**config.mk**
```make
export PLATFORM = asap7
export DESIGN_NAME = ov7670_capture
export DESIGN_NICKNAME = d
export VERILOG_FILES = /design/src/rtl/ov7670_capture.sv
export SDC_FILE = /design/constraint.sdc
export NUM_CORES = 1
export LEC_CHECK = 0
export ABC_CLOCK_PERIOD_IN_PS = 445
export BUFFER_PORTS_ARGS = -buffer_cell BUFx2_ASAP7_75t_R
export CELL_PAD_IN_SITES_DETAIL_PLACEMENT = 0
export CELL_PAD_IN_SITES_GLOBAL_PLACEMENT = 1
export CORE_MARGIN = 2
export CORE_UTILIZATION = 45
export CORNER = BC
export DETAILED_ROUTE_END_ITERATION = 6
export PLACE_DENSITY = 0.76
export SKIP_LAST_GASP = 1
export SYNTH_ARGS = -nofsm -noshare
export SYNTH_HDL_FRONTEND = slang
export SYNTH_SLANG_ARGS = --single-unit
```
**constraint.sdc**
```tcl
# times in ps, capacitances in fF
create_clock -name wclk -period 445 [get_ports wclk]
set_input_delay 89 -clock wclk [delete_from_list [all_inputs] [get_ports wclk]]
set_output_delay 89 -clock wclk [all_outputs]
set_load 2 [all_outputs]
```
**src/rtl/ov7670_capture.sv**
```systemverilog
// OV7670 write-side capture: samples the RGB565 byte stream in the PCLK domain,
// packs each pixel to RGB444 for the async FIFO, and checks line/frame geometry.
module ov7670_capture #(
  parameter int unsigned H_ACTIVE = 640,
  parameter int unsigned V_ACTIVE = 480,
  parameter int unsigned CNT_W    = 10
) (
  input  logic        wclk,
  input  logic        wrst,
  input  logic        cap_en,
  input  logic        vsync,
  input  logic        href,
  input  logic [7:0]  d,
  input  logic        full,
  output logic        w_en,
  output logic [11:0] data_in,
  output logic        sof,
  output logic        frame_done,
  output logic        overflow,
  output logic        line_err,
  output logic        frame_err
);

  localparam logic [CNT_W-1:0] H_CNT = CNT_W'(H_ACTIVE);
  localparam logic [CNT_W-1:0] V_CNT = CNT_W'(V_ACTIVE);

  typedef enum logic [1:0] {IDLE, WAIT_FRAME, CAPTURE} state_t;

  state_t           state, state_d;
  logic             ph, ph_d, ph_after;
  logic [7:0]       b1, b1_d;
  logic [CNT_W-1:0] pix_cnt, pix_cnt_d, cnt_after;
  logic [CNT_W-1:0] line_cnt, line_cnt_d, line_after;
  logic             href_q;
  logic             pix_done, line_close;
  logic             w_en_d, sof_d, frame_done_d;
  logic             overflow_d, line_err_d, frame_err_d;
  logic [11:0]      data_in_d;

  function automatic logic [CNT_W-1:0] sat_inc(input logic [CNT_W-1:0] x);
    return (&x) ? x : x + CNT_W'(1);
  endfunction

  // Next-state and registered-output logic.
  always_comb begin
    state_d      = state;
    ph_d         = ph;
    b1_d         = b1;
    pix_cnt_d    = pix_cnt;
    line_cnt_d   = line_cnt;
    w_en_d       = 1'b0;
    data_in_d    = data_in;
    sof_d        = 1'b0;
    frame_done_d = 1'b0;
    overflow_d   = overflow;
    line_err_d   = line_err;
    frame_err_d  = frame_err;
    pix_done     = 1'b0;
    line_close   = 1'b0;
    ph_after     = ph;
    cnt_after    = pix_cnt;
    line_after   = line_cnt;

    case (state)
      IDLE: begin
        if (vsync) state_d = WAIT_FRAME;
      end
      WAIT_FRAME: begin
        if (!vsync && cap_en) begin
          state_d    = CAPTURE;
          sof_d      = 1'b1;
          ph_d       = 1'b0;
          pix_cnt_d  = '0;
          line_cnt_d = '0;
        end
      end
      CAPTURE: begin
        pix_done = href && ph;
        if (href) ph_after = ~ph;
        if (href && !ph) b1_d = d;
        if (pix_done) begin
          cnt_after = sat_inc(pix_cnt);
          if (full) begin
            overflow_d = 1'b1;
          end else begin
            w_en_d    = 1'b1;
            data_in_d = {b1[7:4], b1[2:0], d[7], d[4:1]};
          end
        end
        // A vsync rise while href is high closes the line as well as the frame.
        line_close = (href_q && !href) || (vsync && href);
        line_after = line_close ? sat_inc(line_cnt) : line_cnt;
        ph_d       = ph_after;
        pix_cnt_d  = cnt_after;
        line_cnt_d = line_after;
        if (line_close) begin
          if ((cnt_after != H_CNT) || ph_after) line_err_d = 1'b1;
          ph_d      = 1'b0;
          pix_cnt_d = '0;
        end
        if (vsync) begin
          frame_done_d = 1'b1;
          if (line_after != V_CNT) frame_err_d = 1'b1;
          state_d = WAIT_FRAME;
        end
      end
      default: state_d = IDLE;
    endcase
  end

  always_ff @(posedge wclk or posedge wrst) begin
    if (wrst) begin
      state      <= IDLE;
      ph         <= 1'b0;
      b1         <= '0;
      pix_cnt    <= '0;
      line_cnt   <= '0;
      href_q     <= 1'b0;
      w_en       <= 1'b0;
      data_in    <= '0;
      sof        <= 1'b0;
      frame_done <= 1'b0;
      overflow   <= 1'b0;
      line_err   <= 1'b0;
      frame_err  <= 1'b0;
    end else begin
      state      <= state_d;
      ph         <= ph_d;
      b1         <= b1_d;
      pix_cnt    <= pix_cnt_d;
      line_cnt   <= line_cnt_d;
      href_q     <= href;
      w_en       <= w_en_d;
      data_in    <= data_in_d;
      sof        <= sof_d;
      frame_done <= frame_done_d;
      overflow   <= overflow_d;
      line_err   <= line_err_d;
      frame_err  <= frame_err_d;
    end
  end

endmodule
```
After elaboration in Yosys (flattened, before gate mapping)
Index checks and enable logic that the tools add are counted.
{"block": "totals", "elab_cells": 69, "output_inout_bits": 18, "register_bits": 50, "inputBits": 14}
{"block": "classes", "addsub": 2, "eq_ne": 6, "bitwise": 2, "n_reduce_logical": 22, "n_mux": 24}
{"op": "$mux 10", "count": 7}
{"op": "$pmux 10 s2", "count": 2}
{"op": "$add 10x1->10 const B", "count": 2}
{"op": "$reduce_and 10->1", "count": 2}
{"op": "$reduce_and 3->1", "count": 4}
{"op": "$mux 1", "count": 11}
{"op": "$ne 10x10->1 const B", "count": 1}
{"op": "$ne 10x9->1 const B", "count": 1}
{"op": "$reduce_and 2->1", "count": 3}
{"op": "$logic_and 1x1->1", "count": 5}
{"op": "$mux 2", "count": 2}
{"op": "$pmux 2 s2", "count": 1}
{"op": "$logic_not 1->1", "count": 3}
{"op": "$eq 2x1->1 const B", "count": 1}
{"op": "$eq 2x2->1 const B", "count": 1}
{"op": "$logic_not 2->1", "count": 1}
{"op": "$logic_or 1x1->1", "count": 2}
{"op": "$ne 2x1->1 const B", "count": 1}
{"op": "$ne 2x2->1 const B", "count": 1}
{"op": "$not 1->1", "count": 2}
{"op": "$pmux 1 s2", "count": 1}
{"op": "$reduce_bool 2->1", "count": 1}
{"op": "$reduce_or 2->1", "count": 1}

Depth between registers and ports, before layout
Gate-level depths: netlist of run 1.
{"block": "logic_depth", "ltp_word": 7, "depth_mapped": 7, "ltp_nobuf": 6}

Worst setup path after synthesis of run 1
OpenSTA, ideal clock, no wires.
{"block": "synth_path", "kind": "input port to flip-flop", "start": "input port href", "end": "register line_cnt[8]", "setup_ps": 14.8, "cell_stages": 7, "n_path_buf": 1, "setup_slack_ps": 192.9, "t_required_ps": 430.2, "arrival_ps": 237.3, "path_cell_list": "BUFx6f -> OR2x2 -> AO21x1 -> OR3x1 -> OR3x1 -> NAND2x1 -> OA211x2"}
{"block": "synth_via", "elab_chain_cells": 5, "word_cells_on_any_way": 6, "cone_classes": "2 x mux; 4 x reduce/logical"}
{"item": "from (decl)", "line": "12", "rtl": "input logic href,"}
{"item": "$logic_not 1->1", "line": "91", "rtl": "line_close = (href_q && !href) || (vsync && href);"}
{"item": "$logic_and 1x1->1", "line": "91"}
{"item": "$logic_or 1x1->1 *", "line": "91"}
{"item": "$mux 10 *", "line": "92", "rtl": "line_after = line_close ? sat_inc(line_cnt) : line_cnt;"}
{"item": "$pmux 10 s2 *", "line": "64", "rtl": "case (state)"}
{"item": "to (signal assigned)", "line": "131", "rtl": "line_cnt <= line_cnt_d;"}
{"item": "to (decl)", "line": "33", "rtl": "logic [CNT_W-1:0] line_cnt, line_cnt_d, line_after;"}
Mark *: on every way between the ends. The rest lies on a longest branch, timed or not.
A chain may end at the register's enable or synchronous reset.

Worst setup path after layout of run 1
{"block": "layout_path", "start": "register state[1]", "end": "register data_in[3]"}
{"block": "layout_via", "elab_chain_cells": 2}
{"item": "from (decl)", "line": "29", "rtl": "state_t state, state_d;"}
{"item": "from (signal assigned)", "line": "127", "rtl": "state <= state_d;"}
{"item": "$eq 2x2->1", "line": "64"}
{"item": "$reduce_and 3->1 (no source line)"}
{"item": "to (signal assigned)", "line": "134", "rtl": "data_in <= data_in_d;"}
{"item": "to (decl)", "line": "16", "rtl": "output logic [11:0] data_in,"}
Every way passes these cells.

==> impl_metrics.csv, run 1 <==
group,metric,value,unit
clock_network,clk_latency,42,ps
synth,synth_top_area_frac,0.469,
routing,vias,2659,
worst_setup_path,arrival,278,ps
sta,fin_setup_tns,0,ps
routing,drtAntennaViolNets,0,
final_layout,instances_no_fill,426,
synth,yosysWarnings,1,
clock_network,numCtsBuffers,5,
placed_design,gp_congestion,0.533,
sta,clock.fmax,4.02,GHz
power,powerDensity,6480,nW/um^2
global_routing,grt.overflow.total,0,
sta,skew,4.31,ps
synth,synth_seq_cells,49,
clock_network,cts_setup_buffers,0,
global_routing,m2_usage,0.126,
worst_setup_path,r2r_slack,196,ps
sta,period_minus_slack,249,ps
floorplanning,initial_utilization,0.464,
clock_network,cts-resized-gates,0,
min_path,worstHoldPathType,"register to register",
min_path,hold_path_end,"overflow",
global_routing,grt_first_pass_wirelength,1170,um
clock_network,cts-root-buf,"BUFx2",
routing,wire_per_inst,1.66,um
global_routing,grt_pass1_vias,2401,
global_routing,busiest_layer,"M2",
worst_setup_path,cp-start-kind,"register",
final_layout,ff_latch_area,18.6,sq um
min_path,min_path_cells,1,
synth,ys_seq_area_frac,0.469,
power,power.leakage,22.2,nW
worst_setup_path,reg2reg_to,"data_in[3]",
final_layout,drive_above_1_share,0.288,
worst_setup_path,r2r_cells,5,
floorplanning,core-area,85.3,sq um
global_routing,use_m4,0.0112,
synth,avgSynthCellArea,0.141,sq um
routing,drc,0,
placed_design,portBuffers,31,
synth,synth_fa_ha_area_frac,0,
sta,finalHoldViolCount,0,
synth,synthTopCellsByArea,"DFFASRHQNx1 47%, OA21x2 7.2%, NAND2x1 6.4%, INVx1 4.6%, AO21x1 3.3%",
power,worst_ir_drop_vdd,1.79,mV
routing,vias_per_cell,6.24,
synth,syn_area,39.6,sq um
routing,drt_first_pass_iters,2,
clock_network,cts_buffer_depth,2,
synth,yosysUniqueCellTypes,32,
routing,drt-initial-drc-count,81,
clock_network,cts_hold_buffers,0,
worst_setup_path,worstSetupPathType,"register to register",
final_layout,diodes,0,
floorplanning,row_count,34,
min_path,min_from,"overflow",
worst_setup_path,end_kind,"register",
sta,slew-limit-headroom,0.560,
final_layout,num-fill-cells,494,
synth,async_flop_share,1.00,
worst_setup_path,worst-path-max-fanout,20,
floorplanning,die_x,13.4,um
placed_design,post-place-cells,418,
synth,yosysTopAreaCell,"DFFASRHQNx1",
worst_setup_path,cp.required,475,ps
global_routing,grt_use_m3,0.0890,
floorplanning,die_y,13.4,um
clock_network,path_clk_slew,35,ps
clock_network,tritoncts,"done",
synth,syn_inst,281,
clock_network,cts_sinks,49,
outcome,status,"finished, final reports clean",
synth,synthFlopType,"DFFASRHQNx1",
synth,synth_compound_area_frac,0.218,
sta,max_slew.worst_pin.slew,141,ps
synth,synth-simple-area-share,0.231,
final_layout,syn2layout_area_growth,15.2,%
global_routing,grt_use_total,0.0493,
global_routing,grt_max_degree,27,
routing,finalWirelength,706,um
placed_design,dpl.hpwl,529,um
synth,synth_comb_area_leader,"simple AND/OR/NAND/NOR gates",
sta,setup_viol,0,
sta,rsz0062_at_grt,"false",
floorplanning,die-area,179,sq um
floorplanning,pin_count,32,
synth,synth_xor_area_frac,0.00811,
sta,drv_slew,0,
clock_network,htree_levels,2,
final_layout,num-nets-final,371,
worst_setup_path,timing.rr.start,"state[1]",
flow_run,drv_cap,0,
final_layout,utilization,0.535,
final_layout,multi_input_area,18.1,sq um
final_layout,final_cell_mix,"49 x DFFASRHQNx1, 49 x TIEHIx1, 42 x INVx1",
sta,post-route-period-util,0.559,
[layer usage]
metal	up-vias	wire length [um]
M1	1054	-
M2	1477	316
M3	107	320
M4	21	51
M5	0	18
M6	0	0
M7	-	0
[Yosys cell counts, types with 3 or more instances]
cell type     n
OR4x1         6
OAI21x1       8
AND3x1        7
OA211x2       5
AO21x1       15
AND2x2       10
NAND2x1      29
BUFx6f        3
DFFASRHQNx1  49
AND4x1        4
OA21x2       28
INVx1        42
OR3x1        12
OR2x2        11
AOI21x1       7
BUFx2         8
OAI22x1       9
AND5x1        3
NOR2x1        6
[worst max path at each step]
| stage | end | cells past startpoint | from | slack [ps] |
|---|---|---|---|---|
| floorplan | line_cnt[8] | 7 | href | 193 |
| global placement | line_cnt[8] | 7 | href | 175 |
| detailed placement | line_cnt[8] | 7 | href | 173 |
| CTS | data_in[10] | 5 | state[1] | 197 |
| global route | data_in[11] | 6 | state[1] | 184 |
| finish | data_in[3] | 5 | state[1] | 196 |
[report_power, final]
group | total [W] | leakage, nW | switching, W | internal, W
Sequential | 0.000151 | 5.24 | 0.0000169 | 0.000134
Combinational | 0.0000677 | 16.5 | 0.0000333 | 0.0000344
Clock | 0.0000769 | 0.391 | 0.0000555 | 0.0000214
[area by class of cell]
cell class / count / area share
clock inverters: 2 / 0.00384
flip-flops and latches: 49 / 0.407
clock buffers: 6 / 0.00959
repair buffers: 32 / 0.0515
inverters: 42 / 0.0403
well taps: 68 / 0.0435
tie cells: 49 / 0.0470
multi-input cells: 178 / 0.397
[state kept, by name, indices dropped and copies added (netlist names), 2 cells and up]
register and cells:
pix_cnt 10, state 2, b1 7, data_in 12, line_cnt 10
[logic make-up (layout without fill, tap and decap cells)]
group           count (synthesis)  in the layout
compound gates                 78             78
xor+xnor                        2              2
buf+inv                        53             82
flops                          49             49
other cells                     1             49
simple gates                   98             98
[worst max-delay path: stages, from the launching register on]
cell,delay [ps]
DFFASRHQNx1,51
INVx1,15
NAND2x1,34
OR3x1,41
INVx1,58
OA21x2,29
[through the flow]
| stage | setup slack, ps | hold slack (ps) | area (sq um) | power (W) |
|---|---|---|---|---|
| after floorplan | 193 | 35.9 | 41.7 | 0.000212 |
| after global placement | 175 | 37.1 | 45.0 | 0.000222 |
| after detailed placement | 173 | 38.0 | 45.0 | 0.000222 |
| after CTS | 197 | 38.3 | 45.6 | 0.000299 |
| after global routing | 184 | 39.1 | 45.6 | 0.000308 |
| final | 196 | 38.3 | 45.6 | 0.000295 |
Power figures use the tool's default switching activity.
==> inputs of run 2 (changes only) <==
--- a/config.mk
+++ b/config.mk
@@ -5,7 +5,8 @@
 export SDC_FILE = /design/constraint.sdc
 export NUM_CORES = 1
 export LEC_CHECK = 0
-export ABC_CLOCK_PERIOD_IN_PS = 445
+export ABC_AREA = 1
+export ABC_CLOCK_PERIOD_IN_PS = 230
 export BUFFER_PORTS_ARGS = -buffer_cell BUFx2_ASAP7_75t_R
 export CELL_PAD_IN_SITES_DETAIL_PLACEMENT = 0
 export CELL_PAD_IN_SITES_GLOBAL_PLACEMENT = 1
@@ -13,7 +14,7 @@
 export CORE_UTILIZATION = 45
 export CORNER = BC
 export DETAILED_ROUTE_END_ITERATION = 6
-export PLACE_DENSITY = 0.76
+export PLACE_DENSITY = 0.75
 export SKIP_LAST_GASP = 1
 export SYNTH_ARGS = -nofsm -noshare
 export SYNTH_HDL_FRONTEND = slang
==> constraint.sdc (replaced) <==
# times in ps, capacitances in fF
create_clock -name wclk -period 230 [get_ports wclk]
set_input_delay 46 -clock wclk [delete_from_list [all_inputs] [get_ports wclk]]
set_output_delay 46 -clock wclk [all_outputs]
set_load 2 [all_outputs]
==> impl_metrics.csv, run 2 <==
group,metric,value,unit
final_layout,syn2layout_area_growth,19.4,%
power,seqPwrFrac,0.458,
floorplanning,row_count,34,
routing,wl_m4,37,um
global_routing,grt.overflow.total,0,
routing,m2_length,285,um
sta,fin_setup_tns,0,ps
min_path,worstHoldPathType,"input port to register",
clock_network,clk_latency,44,ps
final_layout,final_cell_mix,"50 x INVx1, 49 x DFFASRHQNx1, 49 x TIEHIx1",
synth,yosysWarnings,1,
global_routing,grt_use_m3,0.0997,
floorplanning,die_y,13.5,um
final_layout,largest_registers,"data_in x12, line_cnt x10, pix_cnt x10",
global_routing,grt_pass1_vias,2381,
power,sw_frac_of_total,0.375,
power,worst_ir_drop_vdd,3.39,mV
clock_network,tritoncts,"done",
floorplanning,die_x,13.5,um
power,powerDensity,14000,nW/um^2
placed_design,dpl.hpwl,548,um
synth,synth.most_common_cell,"INVx1",
final_layout,layout_commonest_cell,"INVx1",
sta,hold-worst-slack,3.73,ps
sta,skew,5.21,ps
power,pwr-share-clk,0.268,
worst_setup_path,crit_buf_inv,0,
synth,yosysTopAreaCell,"DFFASRHQNx1",
clock_network,numCtsBuffers,5,
clock_network,htree_levels,2,
sta,max_slew.worst_pin.slew,125,ps
global_routing,use_m4,0.0155,
floorplanning,pin_count,32,
sta,slew-limit-headroom,0.610,
final_layout,num-nets-final,390,
outcome,status,"finished, final reports clean",
synth,synthTopCellsByArea,"DFFASRHQNx1 46%, NOR2x1 8.4%, INVx1 5.4%, AO21x1 5.2%, OAI21x1 4.6%",
sta,rsz0062_at_grt,"false",
power,power.leakage,23.6,nW
clock_network,cts_setup_buffers,0,
synth,ys_seq_area_frac,0.457,
worst_setup_path,cp.required,261,ps
worst_setup_path,worstSetupPathType,"register to register",
routing,routed-wl-m3,356,um
synth,synthFlopType,"DFFASRHQNx1",
worst_setup_path,worst-path-max-fanout,7,
floorplanning,initial_utilization,0.471,
global_routing,grt_use_total,0.0487,
floorplanning,core-area,86.3,sq um
worst_setup_path,critPathSlowestCell,"DFFASRHQNx1",
sta,clock.fmax,4.58,GHz
clock_network,cts-root-buf,"BUFx2",
clock_network,path_clk_slew,37,ps
power,p_sw,0.000255,W
final_layout,drive_above_1_share,0.241,
sta,finalHoldViolCount,0,
synth,syn_area,40.6,sq um
worst_setup_path,critPathTopFamily,"simple AND/OR/NAND/NOR gates",
global_routing,busiest_layer,"M2",
worst_setup_path,arrival,249,ps
sta,drv_slew,0,
worst_setup_path,end_kind,"register",
floorplanning,die-area,182,sq um
clock_network,cts_sinks,49,
sta,setup_viol,0,
synth,yosysUniqueCellTypes,31,
synth,async_flop_share,1.00,
synth,synth_top_area_frac,0.457,
flow_run,drv_cap,0,
routing,drt_first_pass_iters,4,
routing,vias,2607,
routing,drt-initial-drc-count,43,
synth,avgSynthCellArea,0.143,sq um
routing,drc,0,
synth,ys_top_cells_by_count,"50 x INVx1, 49 x DFFASRHQNx1, 39 x NOR2x1, 24 x AO21x1",
routing,finalWirelength,711,um
worst_setup_path,cp_slowest_stage_delay,55,ps
global_routing,m2_usage,0.106,
power,combinationalPowerShare,0.274,
final_layout,largest_reg_flops,12,
clock_network,cts-resized-gates,0,
power,intPower,0.000426,W
global_routing,grt_first_pass_wirelength,1160,um
routing,vias_per_cell,5.86,
final_layout,diodes,0,
routing,drtAntennaViolNets,0,
placed_design,gp_congestion,0.557,
placed_design,portBuffers,31,
routing,wire_per_inst,1.60,um
sta,period_minus_slack,219,ps
clock_network,cts_hold_buffers,0,
clock_network,cts_buffer_depth,2,
synth,syn_inst,284,
final_layout,top_register,"data_in",
final_layout,num-fill-cells,486,
sta,post-route-period-util,0.950,
synth,synth_seq_cells,49,
worst_setup_path,cp-start-kind,"register",
worst_setup_path,crit_chain,"NOR2x1 -> NAND3x2 -> NOR2x2 -> NAND2x2 -> NAND2x2 -> NAND2x1 -> NOR2x1 -> NAND3x1 -> OAI21x1 -> NAND2x1",
global_routing,grt_max_degree,50,
==> run 2: worst register-to-register path, delay by kind of cell, from the launching register on <==
kind | cells | stage delay, ps
AO/OA/AOI/OAI | 1 | 10
flip-flops | 1 | 55
AND/OR/NAND/NOR | 9 | 139
==> run 2: logic make-up after synthesis <==
| logic type | after synthesis | synth area share |
|---|---|---|
| and+or+nand+nor | 96 | 0.250 |
| AOI/OAI and AO/OA | 69 | 0.186 |
| buffers and inverters | 61 | 0.0732 |
| DFF | 49 | 0.457 |
| xor gates and xnor gates | 8 | 0.0319 |
| other | 1 | 0.00108 |
==> run 2: final timing paths <==
path / start / endpoint / slack (ps) / cells past startpoint
worst max-delay path: line_cnt[0] / frame_err / 11 / 10
worst min-delay path: href / href_q / 4 / 1
worst max register to register: line_cnt[0] / frame_err / 11 / 10
worst min register to register: frame_err / frame_err / 38 / 1
max in group asynchronous: wrst / pix_cnt[5] / 166 / 3
min in group asynchronous: wrst / data_in[5] / 26 / 3
==> run 2: per-stage QoR <==
stage | instances | utilization | power (W) | setup slack, ps | area (sq um)
6_report | 445 | 0.562 | 0.000681 | 11.5 | 48.5
5_1_grt | 445 | 0.562 | 0.000707 | 3.55 | 48.5
4_1_cts | 445 | 0.562 | 0.000685 | 11.3 | 48.5
3_5_place_dp | 437 | 0.551 | 0.000507 | 8.01 | 47.5
3_3_place_gp | 437 | 0.551 | 0.000506 | 10.6 | 47.5
2_1_floorplan | 332 | - | 0.000467 | 15.8 | 42.7
==> run 2: power groups by stage <==
| stage | Sequential (W) | Combinational, W | Clock (W) |
|---|---|---|---|
| after floorplan | 0.000320 | 0.000146 | 0 |
| after global placement | 0.000319 | 0.000186 | 0 |
| after detailed placement | 0.000319 | 0.000187 | 0 |
| after CTS | 0.000312 | 0.000188 | 0.000185 |
| after global routing | 0.000315 | 0.000198 | 0.000195 |
| final | 0.000312 | 0.000187 | 0.000182 |
==> run 2: area by class of cell <==
type / instances / area, sq um / share of cell area
well taps: 68 / 1.98 / 0.0409
clock buffers: 6 / 0.598 / 0.0123
tie cells: 49 / 2.14 / 0.0442
inverters: 58 / 2.74 / 0.0565
multi-input cells: 173 / 19.0 / 0.392
flip-flops and latches: 49 / 18.6 / 0.383
clock inverters: 2 / 0.394 / 0.00812
repair buffers: 40 / 3.05 / 0.0628
==> run 2: routing by layer <==
layer / up-vias / share of wire
M1: 1040 / -
M2: 1445 / 0.40
M3: 93 / 0.50
M4: 29 / 0.052
M5: 0 / 0.045
M6: 0 / 0
M7: - / 0
==> inputs of run 3 (changes only) <==
--- a/config.mk
+++ b/config.mk
@@ -11,10 +11,10 @@
 export CELL_PAD_IN_SITES_DETAIL_PLACEMENT = 0
 export CELL_PAD_IN_SITES_GLOBAL_PLACEMENT = 1
 export CORE_MARGIN = 2
-export CORE_UTILIZATION = 45
+export CORE_UTILIZATION = 48
 export CORNER = BC
 export DETAILED_ROUTE_END_ITERATION = 6
-export PLACE_DENSITY = 0.75
+export PLACE_DENSITY = 0.8
 export SKIP_LAST_GASP = 1
 export SYNTH_ARGS = -nofsm -noshare
 export SYNTH_HDL_FRONTEND = slang
==> impl_metrics.csv, run 3 (synthesis gave the netlist of run 2 again) <==
group,metric,value,unit
power,p_sw,0.000250,W
sta,clock.fmax,4.62,GHz
final_layout,utilization,0.592,
final_layout,num-fill-cells,464,
clock_network,cts-root-buf,"BUFx2",
sta,rsz0062_at_grt,"false",
worst_setup_path,worstSetupPathType,"register to register",
final_layout,num-nets-final,390,
clock_network,tritoncts,"done",
sta,finalHoldViolCount,0,
power,power.leakage,23.3,nW
power,powerDensity,13500,nW/um^2
clock_network,cts_buffer_depth,2,
floorplanning,core-area,81.3,sq um
clock_network,clk_latency,44,ps
sta,hold-worst-slack,5.72,ps
clock_network,cts-resized-gates,0,
power,worst_ir_drop_vdd,3.97,mV
routing,drtAntennaViolNets,0,
sta,setup_viol,0,
worst_setup_path,crit_buf_inv,0,
routing,drc,0,
sta,slew-limit-headroom,0.671,
clock_network,cts_hold_buffers,0,
sta,fin_setup_tns,0,ps
power,seqPwrFrac,0.479,
final_layout,top_register,"data_in",
worst_setup_path,critPathTopFamily,"simple AND/OR/NAND/NOR gates",
clock_network,cts_setup_buffers,0,
routing,wire_per_inst,1.62,um
final_layout,largest_reg_flops,12,
clock_network,numCtsBuffers,5,
outcome,status,"finished, final reports clean",
worst_setup_path,critPathSlowestCell,"DFFASRHQNx1",
final_layout,syn2layout_area_growth,18.5,%
power,intPower,0.000401,W
sta,drv_slew,0,
final_layout,diodes,0,
worst_setup_path,timing.rr.start,"line_cnt[0]",
floorplanning,die-area,174,sq um
floorplanning,row_count,33,
global_routing,grt_first_pass_wirelength,1220,um
worst_setup_path,reg2reg_to,"frame_err",
placed_design,post-place-cells,435,
worst_setup_path,arrival,246,ps
power,power.total,0.000651,W
min_path,worstHoldPathType,"input port to register",
final_layout,instances_no_fill,443,
global_routing,grt_use_total,0.0518,
routing,vias_per_cell,5.96,
global_routing,grt.overflow.total,0,
final_layout,final_cell_mix,"50 x INVx1, 49 x DFFASRHQNx1, 49 x TIEHIx1",
power,combinationalPowerShare,0.287,
placed_design,portBuffers,31,
worst_setup_path,crit_start,"line_cnt[0]",
routing,vias,2641,
power,sw_frac_of_total,0.384,
final_layout,largest_registers,"data_in x12, line_cnt x10, pix_cnt x10",
final_layout,drive_above_1_share,0.241,
worst_setup_path,r2r_cells,10,
clock_network,path_clk_slew,36,ps
routing,drt_first_pass_iters,2,
placed_design,gp_congestion,0.534,
global_routing,grt_pass1_vias,2494,
worst_setup_path,cp-start-kind,"register",
floorplanning,pin_count,32,
clock_network,htree_levels,2,
global_routing,grt_max_degree,20,
worst_setup_path,cp-endpoint,"frame_err",
final_layout,layout_commonest_cell,"INVx1",
routing,finalWirelength,718,um
sta,post-route-period-util,0.941,
sta,max_slew.worst_pin.slew,105,ps
floorplanning,initial_utilization,0.500,
routing,drt-initial-drc-count,43,
placed_design,dpl.hpwl,563,um
sta,period_minus_slack,216,ps
worst_setup_path,path_depth,10,
worst_setup_path,cp.required,259,ps
worst_setup_path,cp_slowest_stage_delay,54,ps
worst_setup_path,end_kind,"register",
worst_setup_path,crit_chain,"NOR2x1 -> NAND3x2 -> NOR2x2 -> NAND2x2 -> NAND2x2 -> NAND2x1 -> NOR2x1 -> NAND3x1 -> OAI21x1 -> NAND2x1",
clock_network,cts_sinks,49,
power,pwr-share-clk,0.234,
flow_run,drv_cap,0,
sta,skew,5.83,ps
floorplanning,die_x,13.2,um
worst_setup_path,r2r_slack,14,ps
floorplanning,die_y,13.2,um
worst_setup_path,worst-path-max-fanout,7,
==> run 3: per-stage QoR <==
stage | setup slack (ps) | instance area [sq um]
after detailed placement | 7.44 | 47.5
after global routing | 2.98 | 48.1
after CTS | 13.7 | 48.1
after floorplan | 15.8 | 42.7
after global placement | 11.0 | 47.5
final | 13.5 | 48.1
==> run 3: layout make-up <==
| cell class | instances | area, sq um | share of cell area |
|---|---|---|---|
| tie | 49 | 2.14 | 0.0445 |
| multi-input combinational | 173 | 19.0 | 0.395 |
| sequential | 49 | 18.6 | 0.386 |
| timing repair buffer | 40 | 3.11 | 0.0645 |
| tap | 66 | 1.92 | 0.0400 |
| clock inverter | 2 | 0.175 | 0.00364 |
| clock buffer | 6 | 0.437 | 0.00909 |
| inverter | 58 | 2.74 | 0.0570 |
==> run 3: power by group through the flow <==
| stage | logic [W] | clock network, W | registers [W] |
|---|---|---|---|
| floorplan | 0.000146 | 0 | 0.000320 |
| global placement | 0.000186 | 0 | 0.000319 |
| detailed placement | 0.000187 | 0 | 0.000319 |
| CTS | 0.000188 | 0.000153 | 0.000312 |
| global route | 0.000198 | 0.000165 | 0.000315 |
| finish | 0.000187 | 0.000152 | 0.000312 |
==> run 3: worst min-delay path by stage <==
| stage | endpoint | from | slack [ps] | cells past startpoint |
|---|---|---|---|---|
| floorplan | frame_err | frame_err | 36 | 1 |
| global placement | frame_err | frame_err | 38 | 1 |
| detailed placement | frame_err | frame_err | 38 | 1 |
| CTS | href_q | href | 6 | 1 |
| global route | href_q | href | 2 | 1 |
| finish | href_q | href | 6 | 1 |
==> run 3: per-layer routing <==
| layer | wire length (um) | GRT usage | up-vias | share of wire |
|---|---|---|---|---|
| M3 | 360 | 0.107 | 104 | 0.50 |
| M5 | 26 | 0.0144 | 0 | 0.036 |
| M1 | - | - | 1040 | - |
| M4 | 48 | 0.0177 | 30 | 0.067 |
| M7 | 0 | 0 | - | 0 |
| M2 | 282 | 0.112 | 1467 | 0.39 |
| M6 | 0 | 0 | 0 | 0 |
==> run 3: worst register-to-register path: cells and delay by family (launching register included) <==
| family | cells | stage delay [ps] |
|---|---|---|
| AOI/OAI and AO/OA | 1 | 10 |
| DFF | 1 | 54 |
| and+or+nand+nor | 9 | 138 |
